### config.mk
export PLATFORM = ihp-sg13g2
export DESIGN_NAME = pipe_stage_skid
export DESIGN_NICKNAME = d
export VERILOG_FILES = /design/src/rtl/pipe_pkg.sv /design/src/rtl/pipe_stage_entry.sv /design/src/rtl/pipe_stage_skid.sv
export SDC_FILE = /design/constraint.sdc
export NUM_CORES = 1
export LEC_CHECK = 0
export BUFFER_PORTS_ARGS = -buffer_cell sg13g2_buf_2
export CAP_MARGIN = 20
export CORE_AREA = 20 20 239 242
export DETAILED_ROUTE_END_ITERATION = 6
export DIE_AREA = 0 0 259 262
export PLACE_DENSITY_LB_ADDON = 0.12
export SETUP_SLACK_MARGIN = 0.02
export SLEW_MARGIN = 10
export SYNTH_ARGS = -nofsm -noshare
export SYNTH_HDL_FRONTEND = slang
export SYNTH_SLANG_ARGS = --single-unit
### constraint.sdc
create_clock -name clk_i -period 2 [get_ports clk_i]
set_input_delay 0.4 -clock clk_i [delete_from_list [all_inputs] [get_ports clk_i]]
set_output_delay 0.4 -clock clk_i [all_outputs]
set_load 0.05 [all_outputs]
### src/rtl/pipe_pkg.sv
// Shared pipeline-register constants: occupancy encodings and per-stage bundle widths.
package pipe_pkg;

  localparam logic [1:0] OCC_EMPTY = 2'd0;
  localparam logic [1:0] OCC_BUSY  = 2'd1;
  localparam logic [1:0] OCC_FULL  = 2'd2;

  localparam int IF_ID_CTRL_W  = 2;
  localparam int IF_ID_DATA_W  = 64;
  localparam int ID_EX_CTRL_W  = 11;
  localparam int ID_EX_DATA_W  = 103;
  localparam int EX_MEM_CTRL_W = 6;
  localparam int EX_MEM_DATA_W = 101;
  localparam int MEM_WB_CTRL_W = 3;
  localparam int MEM_WB_DATA_W = 69;

  // Upstream may push in the next cycle unless that cycle holds both entries.
  function automatic logic occ_accepts(input logic [1:0] occ);
    return occ != OCC_FULL;
  endfunction

endpackage

### src/rtl/pipe_stage_entry.sv
// One control+data holding register; reset/clear zero it, load captures a new beat.
module pipe_stage_entry #(
  parameter int CTRL_W = 11,
  parameter int DATA_W = 103
) (
  input  logic              clk,
  input  logic              rst,
  input  logic              clr,
  input  logic              load,
  input  logic [CTRL_W-1:0] ctrl_in,
  input  logic [DATA_W-1:0] data_in,
  output logic [CTRL_W-1:0] ctrl,
  output logic [DATA_W-1:0] data
);

  always_ff @(posedge clk) begin
    if (rst || clr) begin
      ctrl <= '0;
      data <= '0;
    end else if (load) begin
      ctrl <= ctrl_in;
      data <= data_in;
    end
  end

endmodule

### src/rtl/pipe_stage_skid.sv
// Skid pipeline register: 1-cycle latency, registered in_ready, 2 entries absorb a stall.
// Optional stall/flush counters when PIPE_STAGE_SKID_STATS_EN is defined.
module pipe_stage_skid
  import pipe_pkg::*;
#(
  parameter int CTRL_W = ID_EX_CTRL_W,
  parameter int DATA_W = ID_EX_DATA_W
`ifdef PIPE_STAGE_SKID_STATS_EN
  ,
  parameter int CNT_W  = 16
`endif
) (
  input  logic              clk_i,
  input  logic              rst_i,
  input  logic              flush_i,
  input  logic              in_valid_i,
  output logic              in_ready_o,
  input  logic [CTRL_W-1:0] in_ctrl_i,
  input  logic [DATA_W-1:0] in_data_i,
  output logic              out_valid_o,
  input  logic              out_ready_i,
  output logic [CTRL_W-1:0] out_ctrl_o,
  output logic [DATA_W-1:0] out_data_o,
`ifdef PIPE_STAGE_SKID_STATS_EN
  output logic [CNT_W-1:0]  stall_cnt_o,
  output logic [CNT_W-1:0]  flush_cnt_o,
`endif
  output logic [1:0]        occupancy_o
);

  logic [1:0]        occ_q;
  logic [1:0]        occ_d;
  logic              in_ready_q;
  logic              in_fire;
  logic              out_fire;
  logic              main_load;
  logic              main_from_skid;
  logic              skid_load;
  logic              skid_drain;
  logic [CTRL_W-1:0] main_ctrl;
  logic [DATA_W-1:0] main_data;
  logic [CTRL_W-1:0] skid_ctrl;
  logic [DATA_W-1:0] skid_data;
  logic [CTRL_W-1:0] main_ctrl_nxt;
  logic [DATA_W-1:0] main_data_nxt;

  assign out_valid_o = (occ_q != OCC_EMPTY);
  assign in_fire     = in_valid_i & in_ready_q;
  assign out_fire    = out_valid_o & out_ready_i;

  always_comb begin
    occ_d          = occ_q;
    main_load      = 1'b0;
    main_from_skid = 1'b0;
    skid_load      = 1'b0;
    skid_drain     = 1'b0;
    if (flush_i) begin
      // Entries are zeroed through the clear inputs; the incoming beat is dropped.
      occ_d = OCC_EMPTY;
    end else begin
      case (occ_q)
        OCC_EMPTY: begin
          if (in_fire) begin
            occ_d     = OCC_BUSY;
            main_load = 1'b1;
          end
        end
        OCC_BUSY: begin
          if (in_fire && out_fire) begin
            main_load = 1'b1;
          end else if (in_fire) begin
            occ_d     = OCC_FULL;
            skid_load = 1'b1;
          end else if (out_fire) begin
            occ_d = OCC_EMPTY;
          end
        end
        OCC_FULL: begin
          if (out_fire) begin
            occ_d          = OCC_BUSY;
            main_load      = 1'b1;
            main_from_skid = 1'b1;
            skid_drain     = 1'b1;
          end
        end
        default: occ_d = OCC_EMPTY;
      endcase
    end
  end

  always_comb begin
    main_ctrl_nxt = in_ctrl_i;
    main_data_nxt = in_data_i;
    if (main_from_skid) begin
      main_ctrl_nxt = skid_ctrl;
      main_data_nxt = skid_data;
    end
  end

  always_ff @(posedge clk_i) begin
    if (rst_i) begin
      occ_q      <= OCC_EMPTY;
      in_ready_q <= 1'b1;
    end else begin
      occ_q      <= occ_d;
      in_ready_q <= occ_accepts(occ_d);
    end
  end

  pipe_stage_entry #(
    .CTRL_W (CTRL_W),
    .DATA_W (DATA_W)
  ) u_main (
    .clk     (clk_i),
    .rst     (rst_i),
    .clr     (flush_i),
    .load    (main_load),
    .ctrl_in (main_ctrl_nxt),
    .data_in (main_data_nxt),
    .ctrl    (main_ctrl),
    .data    (main_data)
  );

  pipe_stage_entry #(
    .CTRL_W (CTRL_W),
    .DATA_W (DATA_W)
  ) u_skid (
    .clk     (clk_i),
    .rst     (rst_i),
    .clr     (flush_i | skid_drain),
    .load    (skid_load),
    .ctrl_in (in_ctrl_i),
    .data_in (in_data_i),
    .ctrl    (skid_ctrl),
    .data    (skid_data)
  );

  // Bubbles must never carry write-enable bits downstream.
  assign out_ctrl_o  = out_valid_o ? main_ctrl : '0;
  assign out_data_o  = main_data;
  assign in_ready_o  = in_ready_q;
  assign occupancy_o = occ_q;

`ifdef PIPE_STAGE_SKID_STATS_EN
  logic [CNT_W-1:0] stall_cnt_q;
  logic [CNT_W-1:0] flush_cnt_q;

  always_ff @(posedge clk_i) begin
    if (rst_i) begin
      stall_cnt_q <= '0;
      flush_cnt_q <= '0;
    end else begin
      if (out_valid_o && !out_ready_i && (stall_cnt_q != {CNT_W{1'b1}}))
        stall_cnt_q <= stall_cnt_q + 1'b1;
      if (flush_i && (flush_cnt_q != {CNT_W{1'b1}}))
        flush_cnt_q <= flush_cnt_q + 1'b1;
    end
  end

  assign stall_cnt_o = stall_cnt_q;
  assign flush_cnt_o = flush_cnt_q;
`endif

endmodule

==> results of run 1 <==
through the flow:
| stage | setup WS (ps) | cell area [µm²] | cells | hold slack, ps | utilization (%) |
|---|---|---|---|---|---|
| after floorplan | 600 | 21600 | 1308 | 275 | - |
| after global placement | 235 | 23300 | 1611 | 286 | 48.8 |
| after detailed placement | 238 | 23300 | 1611 | 292 | 48.8 |
| after CTS | 370 | 25000 | 1653 | 261 | 52.3 |
| after global routing | 228 | 25000 | 1653 | 252 | 52.3 |
| final | 353 | 25000 | 1653 | 291 | 52.3 |
cell usage after synthesis, types with 3 or more instances:
cell	number
nand2_1	230
buf_1	31
nor4_1	4
a22oi_1	112
nor2_1	119
nor3_1	3
a21oi_1	115
buf_2	39
buf_8	18
buf_4	21
dfrbpq_1	231
buf_16	11
a221oi_1	111
nor2b_1	12
area by class of cell:
cell class                      count  area (µm²)
Timing Repair Buffer              423        3550
Clock inverter                      1        5.44
Multi-Input combinational cell    724        6800
Sequential cell                   231       11300
Fill cell                        2775       22900
Tie cell                          231        1680
Inverter                            2        10.9
Clock buffer                       41        1660
final timing paths:
path,start,endpoint,slack [ps],cells past startpoint
max reg2reg,occupancy_o[0],u_main.data[41],350,6
max,occupancy_o[0],u_main.data[41],350,6
min reg2reg,u_skid.data[101],u_skid.data[101],300,2
min,in_data_i[10],u_skid.data[10],290,3
cell families (layout without fill, tap and decap cells):
| logic type | count (synthesis) | after routing | synth area share [%] |
|---|---|---|---|
| other | 1 | 231 | 0.0364 |
| buffers and inverters | 122 | 467 | 9.12 |
| flip-flops | 231 | 231 | 56.8 |
| AND/OR/NAND/NOR | 384 | 384 | 14.6 |
| AO/OA/AOI/OAI | 340 | 340 | 19.5 |
sequential cells by signal, indices dropped and copies added, names as in the netlist:
signal,cells
u_main.ctrl,11
u_main.data,103
in_ready_o,1
u_skid.ctrl,11
occupancy_o,2
u_skid.data,103
routing by layer:
metal,part of all wire [%],global-route usage [%],vias up
Metal5,0,0,-
Metal4,0.85,0,0
Metal3,48,15.4,84
Metal2,52,20.7,4308
Metal1,-,-,4999
power by group:
| group | switching [mW] | internal, mW |
|---|---|---|
| clock network | 1.38 | 2.65 |
| logic | 0.559 | 0.240 |
| registers | 0.0445 | 6.41 |
tightest hold or removal path, delay by kind of cell:
family          cells  cell delay [ps]
buf+inv             1               60
compound gates      1               50
simple gates        1               30
==> results.sh, run 1 <==
export IMPL_drt_first_iter_violations=398
export IMPL_cpMostUsedCell="buf_1"
export IMPL_rsz0062_at_grt="no"
export IMPL_grt_max_degree=9
export IMPL_fin_skew_ps=5.96
export IMPL_synth_top_cell_area_share_pct=56.8
export IMPL_cp_required_ps=2150
export IMPL_clkTransAtPathRegs_ps=30
export IMPL_first_pass_iters=4
export IMPL_yosys_most_used_dff="dfrbpq_1"
export IMPL_cp_max_fo=8
export IMPL_grt_pass1_wl_mm=71.2
export IMPL_vias=9391
export IMPL_end_kind="flop"
export IMPL_slowest_delay_ps=270
export IMPL_ctsHoldBuffers=0
export IMPL_slew_headroom_pct=88.2
export IMPL_p_leak_nw=1550
export IMPL_num_rows=58
export IMPL_routed_via_density=5.68
export IMPL_post_dp_hpwl_mm=37.5
export IMPL_slew_violations=0
export IMPL_cts_root_buf="buf_8"
export IMPL_syn_inst=1078
export IMPL_start_util_pct=41.6
export IMPL_drt_metal2_wl_mm=24.0
export IMPL_num_antenna_cells=0
export IMPL_cts_setup_buffers=0
export IMPL_synthTopCellsByArea="dfrbpq_1 (57%), nand2_1 (8.4%), a221oi_1 (8.1%)"
export IMPL_portBuffers=236
export IMPL_cap_violations=0
export IMPL_synth_distinct_cells=28
export IMPL_gp_congestion=0.535
export IMPL_critPathKind="reg -> reg"
export IMPL_seq_area_frac_synth_pct=56.8
export IMPL_drive_above_1_share_pct=18.1
export IMPL_finalCriticalPeriod_ps=1650
export IMPL_status="finished clean"
export IMPL_pin_count=237
export IMPL_antenna_found_initial=0
export IMPL_setup_tns_ps=0
export IMPL_core_mm2=0.0479
export IMPL_min_period_over_period_pct=82.3
export IMPL_drt_wl_total_mm=46.6
export IMPL_die_h_um=262
export IMPL_clk_latency_ps=290
export IMPL_dr_wl_metal4_um=394
export IMPL_crit_path_start_kind="flop"
export IMPL_setup_violations=0
export IMPL_die_x_um=259
export IMPL_die_area_mm2=0.0679
export IMPL_grt_usage_pct=8.91
export IMPL_synth_area_per_cell_um2=18.5
export IMPL_clk_path_buf_depth=3
export IMPL_grt_pass1_vias=10100
export IMPL_wl_metal3_mm=22.2
export IMPL_gr_total_overflow=0
export IMPL_synth_seq_cells=231
export IMPL_cts_tree="done"
export IMPL_cp_top_family="compound AO/OA/AOI/OAI gates"
export IMPL_mostFrequentLayoutCells="buf_2 (250), dfrbpq_1 (231), tiehi (231)"
export IMPL_syn2layout_area_growth_pct=25.5
export IMPL_cts_resized_gates=0
export IMPL_critPathSlowestCell="dfrbpq_1"
export IMPL_tightestPinTransition_ps=296
export IMPL_max_freq_ghz=0.607
export IMPL_htreeDepth=3
export IMPL_syn_area_mm2=0.0199
export IMPL_drv_fanout=0
export IMPL_antenna_left=0
export IMPL_powerDensity_mw_per_mm2=451
export IMPL_clock_sinks=231
export IMPL_final_common_cell="buf_2"
export IMPL_finalHoldViolCount=0
export IMPL_n_tap_cell=0
export IMPL_drc_errors=0
export IMPL_crit_arrival_ps=1790
export IMPL_nNetsFinal=1770
export IMPL_min_path_type="in -> reg"
export IMPL_ir_drop_mv=22.0
export IMPL_yosysWarnings=1
export IMPL_numCtsBuffers=38
export IMPL_critPathBufInv=2
export IMPL_cp_cell_sequence="nor2_2 > a22oi_1 > nand2b_2 > buf_1 > buf_1 > a221oi_1"
export IMPL_p_total_mw=11.3
export IMPL_yosys_area_top_type="dfrbpq_1"
export IMPL_routedWlPerCell_um=28.2
Note: power is estimated with default switching activity, not from simulation.
==> run 2: changes to the inputs <==
Clock period 2 ns to 1.7 ns, I/O delays scaled along.
==> run 2 against run 1 <==
  * Combinational power increased by 22%
  * Via count decreased by 0.56%
  * Critical path depth increased by 2
  * Global-route usage about the same
  * Sequential power increased by 17%
  * Sequential cell count unchanged
  * Fmax increased by 10%
  * Routed wire length decreased by 1.1%
  * Die area unchanged
  * Highest routed layer is now Metal5
  * Clock skew decreased by 2.4 ps
==> results.sh, run 2 (synthesized netlist as in run 1, its figures left out) <==
export IMPL_finalInstanceArea_mm2=0.0253
export IMPL_crit_path_start_kind="flop"
export IMPL_nNetsFinal=1786
export IMPL_seqCellArea_mm2=0.0113
export IMPL_grt_pass1_wl_mm=70.6
export IMPL_setup_worst_path_start="occupancy_o[1]"
export IMPL_clk_path_buf_depth=3
export IMPL_slew_headroom_pct=88.5
export IMPL_cts_setup_buffers=0
export IMPL_tightestPinTransition_ps=290
export IMPL_core_mm2=0.0479
export IMPL_portBuffers=236
export IMPL_die_h_um=262
export IMPL_drc_errors=0
export IMPL_drive_above_1_share_pct=19.5
export IMPL_max_freq_ghz=0.668
export IMPL_routedWlPerCell_um=27.6
export IMPL_reg_top3="u_main.data: 103 flops, u_skid.data: 103 flops"
export IMPL_p_comb_share_pct=7.3
export IMPL_regToRegStartpoint="occupancy_o[1]"
export IMPL_dp_cells=1627
export IMPL_gp_congestion=0.539
export IMPL_post_dp_hpwl_mm=37.5
export IMPL_crit_arrival_ps=1640
export IMPL_slew_violations=0
export IMPL_vias=9338
export IMPL_status="finished clean"
export IMPL_instances_no_fill=1669
export IMPL_multi_input_area_mm2=0.00680
export IMPL_cp_cell_sequence="nor2b_2 > and2_1 > buf_2 > buf_2 > buf_1 > buf_1 > a22oi_1 > a221oi_1"
export IMPL_drt_first_iter_violations=426
export IMPL_cts_tree="done"
export IMPL_setup_tns_ps=0
export IMPL_clock_sinks=231
export IMPL_grt_usage_pct=8.86
export IMPL_antenna_left=0
export IMPL_end_kind="flop"
export IMPL_drt_wl_total_mm=46.1
export IMPL_wl_metal3_mm=21.3
export IMPL_fin_skew_ps=3.59
export IMPL_slowest_delay_ps=270
export IMPL_antenna_found_initial=0
export IMPL_critPathSlowestCell="dfrbpq_1"
export IMPL_finalCriticalPeriod_ps=1500
export IMPL_n_tap_cell=0
export IMPL_min_path_type="in -> reg"
export IMPL_gr_total_overflow=0
export IMPL_critPathBufInv=4
export IMPL_clkTransAtPathRegs_ps=20
export IMPL_power_frac_clock_pct=35.6
export IMPL_cts_root_buf="buf_8"
export IMPL_swShare_pct=17.5
export IMPL_final_common_cell="buf_2"
export IMPL_setup_violations=0
export IMPL_cp_max_fo=8
export IMPL_pre_cts_ws_ps=30.6
export IMPL_start_util_pct=41.6
export IMPL_cp_top_family="buffers and inverters"
export IMPL_cts_resized_gates=0
export IMPL_critPathKind="reg -> reg"
export IMPL_powerDensity_mw_per_mm2=525
export IMPL_clk_latency_ps=290
export IMPL_num_antenna_cells=0
export IMPL_fin_ws_ps=204
export IMPL_num_rows=58
export IMPL_grt_pass1_vias=10300
export IMPL_pwr_share_seq_pct=57.1
export IMPL_ir_drop_mv=11.2
export IMPL_first_pass_iters=5
export IMPL_place_area_mm2=0.0237
export IMPL_intPower_mw=11.0
export IMPL_htreeDepth=3
export IMPL_die_area_mm2=0.0679
export IMPL_fill_cells=2726
export IMPL_top_layer="Metal5"
export IMPL_die_x_um=259
export IMPL_ctsHoldBuffers=0
export IMPL_rsz0062_at_grt="no"
export IMPL_p_leak_nw=1540
export IMPL_mostFrequentLayoutCells="buf_2 (261), dfrbpq_1 (231), tiehi (231)"
export IMPL_dr_wl_metal4_um=661
export IMPL_grt_max_degree=9
export IMPL_syn2layout_area_growth_pct=27.1
export IMPL_hp_start="in_data_i[100]"
export IMPL_cp_required_ps=1850
export IMPL_finalHoldViolCount=0
export IMPL_drv_fanout=0
export IMPL_p_switching_mw=2.32
export IMPL_routed_via_density=5.59
export IMPL_cap_violations=0
export IMPL_numCtsBuffers=38
export IMPL_pin_count=237
export IMPL_min_period_over_period_pct=88.0
export IMPL_drt_metal2_wl_mm=24.1
run 2: changes by cell type in the layout (fill, tap and decap cells not counted):
cell and change:
buf_4 +6, buf_8 +9, buf_1 -10, buf_2 +11
run 2: cell type report:
| cell class | count | share of cell area, % |
|---|---|---|
| Clock buffer | 41 | 6.56 |
| Inverter | 2 | 0.0430 |
| Tie cell | 231 | 6.61 |
| Multi-Input combinational cell | 724 | 26.8 |
| Sequential cell | 231 | 44.6 |
| Timing Repair Buffer | 439 | 15.3 |
| Clock inverter | 1 | 0.0215 |
run 2: routing by layer:
metal	GRT usage [%]	vias to the layer above
Metal1	-	5024
Metal2	21.0	4206
Metal3	14.9	104
Metal4	0	4
Metal5	0	-
run 2: worst paths after layout:
kind	end	depth (start not counted)	slack (ps)
worst min register to register	u_skid.data[44]	2	290
worst min-delay path	u_skid.data[100]	3	230
worst max register to register	u_main.data[6]	8	200
worst max-delay path	u_main.data[6]	8	200
run 2: through the flow:
stage	total power, mW	utilization (%)	hold slack, ps
after floorplan	8.30	-	275
after global placement	8.62	49.4	281
after detailed placement	8.62	49.4	291
after CTS	13.4	52.9	199
after global routing	13.7	52.9	192
final	13.3	52.9	231
run 2: power groups by stage:
| stage | sequential, mW | combinational (mW) | clock [mW] |
|---|---|---|---|
| detailed placement | 7.65 | 0.968 | 0 |
| floorplan | 7.84 | 0.458 | 0 |
| global placement | 7.65 | 0.964 | 0 |
| global route | 7.60 | 1.07 | 4.99 |
| CTS | 7.59 | 0.972 | 4.81 |
| finish | 7.59 | 0.972 | 4.73 |
run 2: worst register-to-register path, stage delays in order, from the launching register on:
cell      delay, ps
dfrbpq_1        270
nor2b_2         170
and2_1          150
buf_2           160
buf_2           110
buf_1           170
buf_1           110
a22oi_1          70
a221oi_1        150
